<file path="src/rtl/axi_master_pkg.sv">
// Shared types and default configuration for the axi_master block.
package axi_master_pkg;

    localparam int unsigned DEF_ADDR_W      = 4;
    localparam int unsigned DEF_DATA_W      = 8;
    localparam int unsigned DEF_TIMEOUT_CYC = 16;

    // Transaction sequencer states: one read path, one write path.
    typedef enum logic [2:0] {
        IDLE  = 3'd0,
        RADDR = 3'd1,
        RDATA = 3'd2,
        WADDR = 3'd3,
        WDATA = 3'd4,
        WRESP = 3'd5
    } state_t;

endpackage

</file>
<file path="src/rtl/axi_master.sv">
// Single-outstanding AXI-style master: one read or one write at a time.
// Optional watchdog enabled by defining AXI_MASTER_TIMEOUT_EN.
module axi_master
    import axi_master_pkg::*;
#(
    parameter int unsigned ADDR_W      = DEF_ADDR_W,
    parameter int unsigned DATA_W      = DEF_DATA_W,
    parameter int unsigned TIMEOUT_CYC = DEF_TIMEOUT_CYC
) (
    input  logic              clk,
    input  logic              rst,
    // user side
    input  logic              read,
    input  logic              write,
    input  logic [ADDR_W-1:0] address_to_read,
    input  logic [ADDR_W-1:0] address_to_write,
    input  logic [DATA_W-1:0] data_to_write,
    // read address channel
    output logic [ADDR_W-1:0] read_address,
    output logic              AR_VALID,
    input  logic              AR_READY,
    // read data channel
    input  logic [DATA_W-1:0] data_read,
    input  logic              R_VALID,
    output logic              R_READY,
    // write address channel
    output logic [ADDR_W-1:0] write_address,
    output logic              AW_VALID,
    input  logic              AW_READY,
    // write data channel
    output logic [DATA_W-1:0] data_write,
    output logic              W_VALID,
    input  logic              W_READY,
    // write response channel
    input  logic              B_VALID,
    output logic              B_READY,
`ifdef AXI_MASTER_TIMEOUT_EN
    output logic              timeout_err,
`endif
    output logic [DATA_W-1:0] data_being_read
);

    state_t state;

`ifdef AXI_MASTER_TIMEOUT_EN
    localparam int unsigned CNT_W = $clog2(TIMEOUT_CYC + 1);

    logic [CNT_W-1:0] cnt;
    logic             hs_c;

    // Handshake completing on the current edge for whichever channel is active.
    always_comb begin
        hs_c = 1'b0;
        case (state)
            RADDR:   hs_c = AR_READY;
            RDATA:   hs_c = R_VALID;
            WADDR:   hs_c = AW_READY;
            WDATA:   hs_c = W_READY;
            WRESP:   hs_c = B_VALID;
            default: hs_c = 1'b0;
        endcase
    end
`else
    // The limit has no effect when the watchdog is not built.
    logic unused_timeout_cfg;
    assign unused_timeout_cfg = ^(32'(TIMEOUT_CYC));
`endif

    // Sequencer: state plus every channel output, all registered.
    always_ff @(posedge clk or negedge rst) begin
        if (!rst) begin
            state           <= IDLE;
            read_address    <= '0;
            write_address   <= '0;
            data_write      <= '0;
            data_being_read <= '0;
            AR_VALID        <= 1'b0;
            R_READY         <= 1'b0;
            AW_VALID        <= 1'b0;
            W_VALID         <= 1'b0;
            B_READY         <= 1'b0;
`ifdef AXI_MASTER_TIMEOUT_EN
            cnt             <= '0;
            timeout_err     <= 1'b0;
`endif
        end else begin
`ifdef AXI_MASTER_TIMEOUT_EN
            timeout_err <= 1'b0;
            if (state == IDLE || hs_c) begin
                cnt <= '0;
            end else begin
                cnt <= cnt + CNT_W'(1);
            end
`endif
            case (state)
                IDLE: begin
                    // read has priority; a simultaneous write is dropped
                    if (read) begin
                        read_address <= address_to_read;
                        AR_VALID     <= 1'b1;
                        state        <= RADDR;
                    end else if (write) begin
                        write_address <= address_to_write;
                        AW_VALID      <= 1'b1;
                        state         <= WADDR;
                    end
                end
                RADDR: begin
                    if (AR_READY) begin
                        AR_VALID <= 1'b0;
                        R_READY  <= 1'b1;
                        state    <= RDATA;
                    end
                end
                RDATA: begin
                    if (R_VALID) begin
                        data_being_read <= data_read;
                        R_READY         <= 1'b0;
                        state           <= IDLE;
                    end
                end
                WADDR: begin
                    // payload is sampled at the address handshake, not at the strobe
                    if (AW_READY) begin
                        data_write <= data_to_write;
                        AW_VALID   <= 1'b0;
                        W_VALID    <= 1'b1;
                        state      <= WDATA;
                    end
                end
                WDATA: begin
                    if (W_READY) begin
                        W_VALID <= 1'b0;
                        B_READY <= 1'b1;
                        state   <= WRESP;
                    end
                end
                WRESP: begin
                    if (B_VALID) begin
                        B_READY <= 1'b0;
                        state   <= IDLE;
                    end
                end
                default: begin
                    AR_VALID <= 1'b0;
                    R_READY  <= 1'b0;
                    AW_VALID <= 1'b0;
                    W_VALID  <= 1'b0;
                    B_READY  <= 1'b0;
                    state    <= IDLE;
                end
            endcase
`ifdef AXI_MASTER_TIMEOUT_EN
            // a stalled channel is abandoned once it has waited the full limit
            if (state != IDLE && !hs_c && cnt == CNT_W'(TIMEOUT_CYC - 1)) begin
                AR_VALID    <= 1'b0;
                R_READY     <= 1'b0;
                AW_VALID    <= 1'b0;
                W_VALID     <= 1'b0;
                B_READY     <= 1'b0;
                cnt         <= '0;
                timeout_err <= 1'b1;
                state       <= IDLE;
            end
`endif
        end
    end

endmodule

</file>
<file path="config.mk">
export PLATFORM = ihp-sg13g2
export DESIGN_NAME = axi_master
export DESIGN_NICKNAME = d
export VERILOG_FILES = /design/src/rtl/axi_master_pkg.sv /design/src/rtl/axi_master.sv
export SDC_FILE = /design/constraint.sdc
export NUM_CORES = 1
export LEC_CHECK = 0
export BUFFER_PORTS_ARGS = -buffer_cell sg13g2_buf_2
export CAP_MARGIN = 20
export CORE_ASPECT_RATIO = 0.8
export CORE_MARGIN = 20
export CORE_UTILIZATION = 23
export DETAILED_ROUTE_END_ITERATION = 8
export PLACE_DENSITY = 0.47
export SYNTH_ARGS = -nofsm -noshare
export SYNTH_HDL_FRONTEND = slang
export SYNTH_SLANG_ARGS = --single-unit
</file>
<file path="constraint.sdc">
create_clock -name clk -period 1.11 [get_ports clk]
set_input_delay 0.222 -clock clk [delete_from_list [all_inputs] [get_ports clk]]
set_output_delay 0.222 -clock clk [all_outputs]
set_load 0.05 [all_outputs]
</file>
==> results of run 1 <==
registers in the layout, summed over array words and instances (netlist names):
name             flops
AR_VALID             1
AW_VALID             1
B_READY              1
R_READY              1
W_VALID              1
data_being_read      8
data_write           8
read_address         4
state                3
write_address        4
metrics by stage:
stage,worst slack [ns],area (um^2),std cells,utilization
2_1_floorplan,0.195,2590,109,-
3_3_place_gp,0.0777,3120,177,0.292
3_5_place_dp,0.0649,3120,177,0.292
4_1_cts,0.0554,3260,186,0.304
5_1_grt,0.00337,3260,186,0.304
6_report,0.0532,3260,186,0.304
power by group through the flow:
stage	logic (W)	registers (W)	clock network [W]
after floorplan	0.000840	0.00335	0
after global placement	0.00218	0.00257	0
after detailed placement	0.00216	0.00258	0
after CTS	0.00217	0.00256	0.000573
after global routing	0.00227	0.00261	0.000617
final	0.00214	0.00255	0.000552
worst max-delay path: cells and delay by family (launching register included):
kind	cells	cell delay, ns
AND/OR/NAND/NOR	2	0.35
flip-flops	1	0.25
multiplexers	1	0.18
buffers and inverters	1	0.15
kinds of logic after synthesis:
kind of cell    count (synthesis)
simple gates                   27
flops                          32
mux                            26
buf+inv                         9
compound gates                 15
per-layer routing:
layer   routed length, um  part of all wire  GRT usage  up-vias
Metal5                  0                 0          0        -
Metal4                 24            0.0043          0        0
Metal3               3180              0.57     0.0775        2
Metal2               2370              0.42     0.0668      470
Metal1                  -                 -          -      563
placed cells by master (no fill, tap or decap), types with 2 or more instances in the layout:
cell	n
nand2b_1	3
a21o_1	3
buf_1	9
inv_1	4
buf_4	9
nor2_1	2
buf_2	64
dfrbpq_1	32
mux2_1	26
and3_1	2
nand3_1	3
nor2b_1	6
o21ai_1	7
nand2_1	3
a21oi_1	4
cell type report:
cell class,count,area [um^2],share of cell area
multi-input cells,68,889,0.273
flip-flops and latches,32,1570,0.482
clock buffers,9,131,0.0401
repair buffers,73,646,0.198
inverters,4,21.8,0.00669
worst max path at each step:
| stage | end | depth (start not counted) |
|---|---|---|
| floorplan | data_write[0]$_DFFE_PN0P_ | 4 |
| global placement | state[0]$_DFFE_PN0P_ | 5 |
| detailed placement | data_write[5]$_DFFE_PN0P_ | 4 |
| CTS | data_write[1]$_DFFE_PN0P_ | 4 |
| global route | data_write[1]$_DFFE_PN0P_ | 4 |
| finish | data_write[5]$_DFFE_PN0P_ | 4 |
==> results.yml, run 1 <==
outcome:
  status: "finished, final reports clean"
critical_path:
  r2r_cells: 4
  cpPeakStageDelay_ns: 0.25
  r2r-end: "data_write[5]$_DFFE_PN0P_"
  startpoint: "state[0]$_DFFE_PN0P_"
  critical_path.slowest_cell: "dfrbpq_1"
  worstSetupPathType: "flip-flop to flip-flop"
  crit_path_start_kind: "flip-flop"
  critPathArrivalTime_ns: 1.16
  worstPathCellList: "nor2b_2 -> and3_1 -> buf_2 -> mux2_1"
  cp_max_fo: 8
  worstPathRequired_ns: 1.21
  cp-end-kind: "flip-flop"
  rrSetupSlack_ns: 0.05
  reg2reg_from: "state[0]$_DFFE_PN0P_"
synth:
  synth_most_common_cell: "dfrbpq_1"
  yosysSeqAreaShare: 0.606
  post_synth_xor_area_fraction: 0
  syn_nets: 142
  yosys.area.top_type_share: 0.606
  ys_ff_latch: 32
  ys_types: 25
  synth_comb_area_leader: "multiplexers"
  synthTopCellsByArea: "dfrbpq_1, mux2_1, o21ai_1, nor2b_1, buf_16"
  synthTopCellsByCount: "dfrbpq_1, mux2_1, o21ai_1"
  synthMuxAreaShare: 0.182
  ys.flop_type: "dfrbpq_1"
  syn_area_um2: 2590
  ys_warn_count: 1
  netlist_instances: 109
  synth_compound_area_frac: 0.0575
  yosys.area_share.simple: 0.104
  avgSynthCellArea_um2: 23.7
  synth_top_area_cell: "dfrbpq_1"
hold_path:
  hp-class: "input port to flip-flop"
  hold_start: "data_to_write[6]"
  hold_path_end: "data_write[6]$_DFFE_PN0P_"
  whs_path_depth: 2
power_and_ir_drop:
  power.leakage_nw: 482
  p_int_w: 0.00344
  combPwrFrac: 0.408
  seq_power_share: 0.487
  p_sw_frac: 0.344
  p_switching_w: 0.00180
  ir_drop_mv: 12.9
  clkPwrFrac: 0.105
  p_total_w: 0.00525
  p_per_area_nw_per_um2: 1610
layout:
  fin_nets: 221
  fillerInstances: 727
  antenna_cells: 0
  areaGrowthSynthToFinish_pct: 25.9
  drive_gt1_frac: 0.414
sta:
  fin_crit_sh: 0.952
  fanout_violations: 0
  final-hold-violation-count: 0
  drv_slew: 0
  setup_violations: 0
  fin_skew_ns: 0.00380
  min_period_ns: 1.06
  setup_tns_ns: 0
  hold_slack_ns: 0.195
  max_freq_ghz: 0.946
  tightest_slew_ns: 0.238
  timing.max_slew.rel_slack: 0.905
  rsz0062_at_grt: "false"
placed_design:
  gp_congestion: 0.577
  dp_hpwl_um: 4480
  io_buffers: 61
drt:
  vias: 1035
  ant_nets: 0
  wirelength_um: 5570
  wl_per_cell_um: 29.9
  drtIter0Drc: 38
  drtPass1Iterations: 4
  viasPerCell: 5.56
  drc: 0
clock_network:
  hold_buffers: 0
  ctsResizeCount: 0
  postCtsSetupBuffers: 0
  cts_tree: "built"
  htreeDepth: 3
  cts_root_buf: "buf_4"
  cts.clk_slew.worst_paths_ns: 0.04
  cts.path.max_buffers: 2
  clk_latency_ns: 0.22
  numCtsBuffers: 9
  cts_sinks: 32
global_route:
  grt_max_degree: 9
  grt_usage: 0.0367
  grt_pass1_wl_um: 8080
  antenna_found_initial: 0
  gr-total-overflow: 0
  first_global_vias: 1149
floorplanning:
  coreArea_um2: 10700
  rows: 24
  boundaryPins: 62
  taps: 0
  die_x_um: 159
  die_h_um: 135
  die_area_um2: 21400
  initial_core_util: 0.241
run:
  maxCapViolations: 0
Note: power is estimated with default switching activity, not from simulation.
==> run 2, diff against run 1 <==
Settings changed: ABC_AREA set to 1, CORE_MARGIN 20 to unset, SETUP_SLACK_MARGIN set to 0.4.
==> run 2 against run 1 <==
  * Final area increased by 33%
  * Area after synthesis increased by 1.9%
  * Global-route usage increased by 1.1 points
  * Utilization increased by 9.8 points
  * Sequential power increased by 6%
  * Total power increased by 27%
  * Routed wire length increased by 20%
  * Register-to-register slack improved by 0.095 ns
  * Sequential cell count unchanged
  * Hold slack got worse by 0.020 ns
  * Die area decreased by 5.4%
  * Critical path depth increased by 2
  * Critical path type unchanged
  * Critical endpoint is now data_being_read[3]$_DFFE_PN0P_
  * Largest cell class unchanged
==> results.yml, run 2 <==
sta:
  tightest_slew_ns: 0.219
  min_period_ns: 0.962
  final-hold-violation-count: 0
  setup_tns_ns: 0
  fin_skew_ns: 0.00683
  max_freq_ghz: 1.04
  fin_ws_ns: 0.148
  fanout_violations: 0
  setup_violations: 0
  fin_crit_sh: 0.866
  drv_slew: 0
  rsz0062_at_grt: "true"
  timing.max_slew.rel_slack: 0.913
floorplanning:
  rows: 24
  coreArea_um2: 10800
  die_h_um: 131
  boundaryPins: 62
  initial_core_util: 0.244
  taps: 0
  die_area_um2: 20200
  die_x_um: 155
clock_network:
  hold_buffers: 0
  clk_latency_ns: 0.23
  cts.clk_slew.worst_paths_ns: 0.04
  htreeDepth: 3
  numCtsBuffers: 9
  cts_sinks: 32
  cts_tree: "built"
  cts_root_buf: "buf_4"
  cts.path.max_buffers: 2
placed_design:
  dp_hpwl_um: 4610
  io_buffers: 61
  pre_cts_ws_ns: 0.110
  gp_congestion: 0.523
drt:
  vias: 1280
  wl_per_cell_um: 25.6
  highest_layer: "Metal4"
  wirelength_um: 6670
  ant_nets: 0
  metal2_length_um: 3600
  viasPerCell: 4.92
  dr_wl_metal3_um: 3020
  wl_metal4_um: 46
  drtPass1Iterations: 4
  drtIter0Drc: 83
  drc: 0
layout:
  ff_latch_area_um2: 1630
  final_cell_mix: "buf_1, buf_2, buf_8, dfrbpq_2, mux2_1"
  top_regs: "data_being_read x8, data_write x8"
  drive_gt1_frac: 0.512
  mostFrequentLayoutCell: "buf_1"
  multi_input_area_um2: 1010
  areaGrowthSynthToFinish_pct: 64.7
  fin_nets: 288
  fillerInstances: 676
  antenna_cells: 0
global_route:
  grt_pass1_wl_um: 10200
  grt_max_degree: 9
  first_global_vias: 1397
  grt_usage: 0.0479
  gr-total-overflow: 0
  antenna_found_initial: 0
critical_path:
  cp_max_fo: 8
  r2r_cells: 6
  worstSetupPathType: "flip-flop to flip-flop"
  startpoint: "state[2]$_DFFE_PN0P_"
  reg2reg_from: "state[2]$_DFFE_PN0P_"
  critPathArrivalTime_ns: 1.07
  worstPathRequired_ns: 1.22
  crit_path_start_kind: "flip-flop"
  cp-end-kind: "flip-flop"
synth:
  syn_area_um2: 2630
  synth_top_area_cell: "dfrbpq_1"
  syn_nets: 164
  ys.flop_type: "dfrbpq_1"
  ys_types: 19
  synthTopCellsByArea: "dfrbpq_1, mux2_1, nand2_1, nand3_1, nor2_1"
  ys_warn_count: 1
  synthTopCellsByCount: "dfrbpq_1, mux2_1, nand2_1"
  yosysSeqAreaShare: 0.595
  netlist_instances: 131
  avgSynthCellArea_um2: 20.1
  ys_ff_latch: 32
  yosys.area.top_type_share: 0.595
  synth_most_common_cell: "dfrbpq_1"
hold_path:
  whs_path_depth: 3
  hp-class: "input port to flip-flop"
  hold_start: "AR_READY"
outcome:
  status: "finished, final reports clean"
power_and_ir_drop:
  p_total_w: 0.00667
  ir_drop_mv: 13.7
  p_per_area_nw_per_um2: 1540
  power.leakage_nw: 442
run:
  maxCapViolations: 0
run 2: layout make-up:
type | instances | area share
timing repair buffer | 117 | 0.337
inverter | 10 | 0.0146
clock buffer | 16 | 0.0418
sequential | 32 | 0.375
multi-input combinational | 85 | 0.232
run 2: routing by layer:
metal   GRT usage  vias to the layer above
Metal5          0                        -
Metal1          -                      710
Metal2      0.119                      560
Metal3     0.0757                       10
Metal4    0.00134                        0
run 2: worst paths after layout:
| check | endpoint | slack (ns) |
|---|---|---|
| setup reg to reg | data_being_read[3]$_DFFE_PN0P_ | 0.15 |
| hold / removal | R_READY$_DFFE_PN0P_ | 0.17 |
| setup / recovery | data_being_read[3]$_DFFE_PN0P_ | 0.15 |
| min in group asynchronous | data_write[5]$_DFFE_PN0P_ | 0.23 |
| hold reg to reg | R_READY$_DFFE_PN0P_ | 0.31 |
| max in group asynchronous | read_address[0]$_DFFE_PN0P_ | 0.59 |
run 2: worst max-delay path, cell delays in order (launching register included):
cell      delay (ns)
dfrbpq_2        0.19
nor2_2          0.11
buf_1           0.10
buf_1           0.06
nand3_1         0.12
buf_8           0.13
mux2_1          0.13
run 2: repair_timing:
action / in CTS / in global routing
setup buffers: 29 / 15
setup endpoints to repair: 61 / 61
resized for setup: 104 / 11
cloned: 0 / 0
pin swaps: 6 / 6
run 2: report_power, final:
group          switching [W]  total [W]  internal (W)
clock               0.000303   0.000670      0.000367
sequential          0.000279    0.00270       0.00242
combinational        0.00157    0.00330       0.00173
total                0.00215    0.00667       0.00452
run 2: kinds of logic (layout without fill, tap and decap cells):
logic type             count (synthesis)  after routing  share of synthesized area
AO/OA/AOI/OAI                          4              4                     0.0152
AND/OR/NAND/NOR                       55             55                      0.170
buffers and inverters                 14            143                     0.0434
XOR/XNOR                               2              2                     0.0110
multiplexers                          24             24                      0.165
flip-flops                            32             32                      0.595
run 2: per-stage QoR:
| step | cells | cell area (um^2) | hold WS [ns] | util |
|---|---|---|---|---|
| global placement | 200 | 3240 | 0.281 | 0.300 |
| CTS | 245 | 4200 | 0.163 | 0.389 |
| floorplan | 131 | 2650 | 0.299 | - |
| global route | 260 | 4340 | 0.151 | 0.402 |
| finish | 260 | 4340 | 0.174 | 0.402 |
| detailed placement | 200 | 3240 | 0.285 | 0.300 |
==> run 3, diff against run 2 <==
Settings changed: CORE_MARGIN set to 30.
==> run 3 against run 2 <==
  * Worst setup slack improved by 0.025 ns
  * Clock skew decreased by 0.0015 ns
  * Routed wire length is 3.0% higher
  * Non-clock buffer count down 14
  * Final area decreased by 3.2%
  * Utilization shrank 2.8 points
  * Sequential share of layout area increased by 1.1 points
  * First-iteration DRC count is 80% lower
  * Fmax increased by 2.7%
  * Critical endpoint is now AR_VALID$_DFFE_PN0P_
  * Highest routed layer unchanged
==> results.yml, run 3 (synthesis results as in run 2) <==
outcome:
  status: "finished, final reports clean"
critical_path:
  worstSetupPathType: "flip-flop to flip-flop"
  cp_max_fo: 6
  cp-end-kind: "flip-flop"
  crit_path_start_kind: "flip-flop"
  critical_path.slowest_cell: "dfrbpq_2"
  critPathArrivalTime_ns: 1.05
  cpPeakStageDelay_ns: 0.21
  worst-path-buf-inv: 3
  worstPathCellList: "nor2_2 -> nand3_1 -> buf_2 -> buf_1 -> buf_1 -> nand3_1 -> a21o_1"
  crit_family: "simple AND/OR/NAND/NOR gates"
  worstPathRequired_ns: 1.22
power_and_ir_drop:
  ir_drop_mv: 9.25
  power.leakage_nw: 480
  p_per_area_nw_per_um2: 1550
sta:
  setup_tns_ns: 0
  drv_slew: 0
  setup_violations: 0
  tightest_slew_ns: 0.232
  rsz0062_at_grt: "true"
  min_period_ns: 0.937
  fanout_violations: 0
  final-hold-violation-count: 0
  max_freq_ghz: 1.07
  fin_skew_ns: 0.00529
  timing.max_slew.rel_slack: 0.907
  fin_crit_sh: 0.844
layout:
  fin_nets: 274
  drive_gt1_frac: 0.512
  final_cell_mix: "buf_1, buf_2, buf_8, dfrbpq_2, mux2_1"
  antenna_cells: 0
  top_regs: "data_being_read x8, data_write x8"
  final_area_um2: 4200
  areaGrowthSynthToFinish_pct: 59.5
  fillerInstances: 703
  mostFrequentLayoutCell: "buf_1"
  utilization: 0.374
global_route:
  first_global_vias: 1357
  grt_usage: 0.0334
  antenna_found_initial: 0
  gr-total-overflow: 0
  grt_pass1_wl_um: 9660
  grt_max_degree: 9
floorplanning:
  die_h_um: 156
  die_area_um2: 28000
  taps: 0
  boundaryPins: 62
  initial_core_util: 0.234
  die_x_um: 180
  coreArea_um2: 11200
  rows: 25
drt:
  drc: 0
  ant_nets: 0
  vias: 1232
  wirelength_um: 6870
  drtPass1Iterations: 3
  viasPerCell: 5.01
  drtIter0Drc: 17
  wl_per_cell_um: 27.9
hold_path:
  hp-class: "input port to flip-flop"
clock_network:
  cts.path.max_buffers: 2
  cts_sinks: 32
  cts.clk_slew.worst_paths_ns: 0.04
  htreeDepth: 3
  cts_tree: "built"
  hold_buffers: 0
  clk_latency_ns: 0.23
  numCtsBuffers: 9
  cts_root_buf: "buf_4"
placed_design:
  io_buffers: 61
  dpl_cell_area_um2: 3210
  dp_hpwl_um: 5280
  gp_congestion: 0.569
run:
  maxCapViolations: 0
==> run 3: changes by cell type in the layout (fill, tap and decap cells not counted) <==
cell      delta
buf_1       -13
buf_8        -1
dfrbpq_1     +2
dfrbpq_2     -2
inv_1        +1
inv_4        -1
nand2_1      +1
nand2_2      -1
nor2_1       +1
nor2_2       -1
nor2b_1      +1
nor2b_2      -1
==> run 3: final timing paths <==
path                                      startpoint                   endpoint  slack (ns)  cells after the start
worst max-delay path            state[0]$_DFFE_PN0P_       AR_VALID$_DFFE_PN0P_        0.17                      7
worst min-delay path                        AR_READY        R_READY$_DFFE_PN0P_        0.18                      3
worst max register to register  state[0]$_DFFE_PN0P_       AR_VALID$_DFFE_PN0P_        0.17                      7
worst min register to register   B_READY$_DFFE_PN0P_        B_READY$_DFFE_PN0P_        0.32                      2
max in group asynchronous                        rst       AR_VALID$_DFFE_PN0P_        0.56                      2
min in group asynchronous                        rst  data_write[2]$_DFFE_PN0P_        0.24                      1
==> run 3: where the power goes <==
| part | internal, W | total (W) | switching [W] |
|---|---|---|---|
| clock | 0.000367 | 0.000667 | 0.000299 |
| sequential | 0.00242 | 0.00271 | 0.000289 |
| combinational | 0.00163 | 0.00313 | 0.00151 |
==> run 3: through the flow <==
step / worst slack (ns) / cells / total power (W) / hold WS, ns
6_report: 0.173 / 246 / 0.00650 / 0.178
5_1_grt: 0.110 / 246 / 0.00681 / 0.153
4_1_cts: 0.180 / 235 / 0.00644 / 0.159
3_5_place_dp: 0.116 / 198 / 0.00471 / 0.288
3_3_place_gp: 0.0918 / 198 / 0.00472 / 0.283
2_1_floorplan: 0.273 / 131 / 0.00407 / 0.299
==> run 3: layout make-up <==
cell class	instances	area, um^2	area share
sequential	32	1620	0.386
timing repair buffer	103	1340	0.320
multi-input combinational	85	996	0.237
clock buffer	16	181	0.0432
inverter	10	58.1	0.0138
==> run 3: timing repair <==
| action | in CTS | in global routing |
|---|---|---|
| cloned | 0 | 0 |
| gates resized for setup | 102 | 8 |
| setup buffers | 21 | 11 |
| endpoints found under the setup margin | 61 | 61 |
| pin swaps | 6 | 11 |
==> run 3: worst register-to-register path, stage delays in order, from the launching register on <==
cell and delay, ns:
dfrbpq_2 0.21, nor2_2 0.11, nand3_1 0.13, buf_2 0.11, buf_1 0.06, buf_1 0.06, nand3_1 0.04, a21o_1 0.10
==> run 3: per-layer routing <==
layer   GRT usage  part of all wire  routed length [um]
Metal5          0                 0                   0
Metal3     0.0645              0.52                3550
Metal4          0            0.0057                  39
Metal2     0.0694              0.48                3280
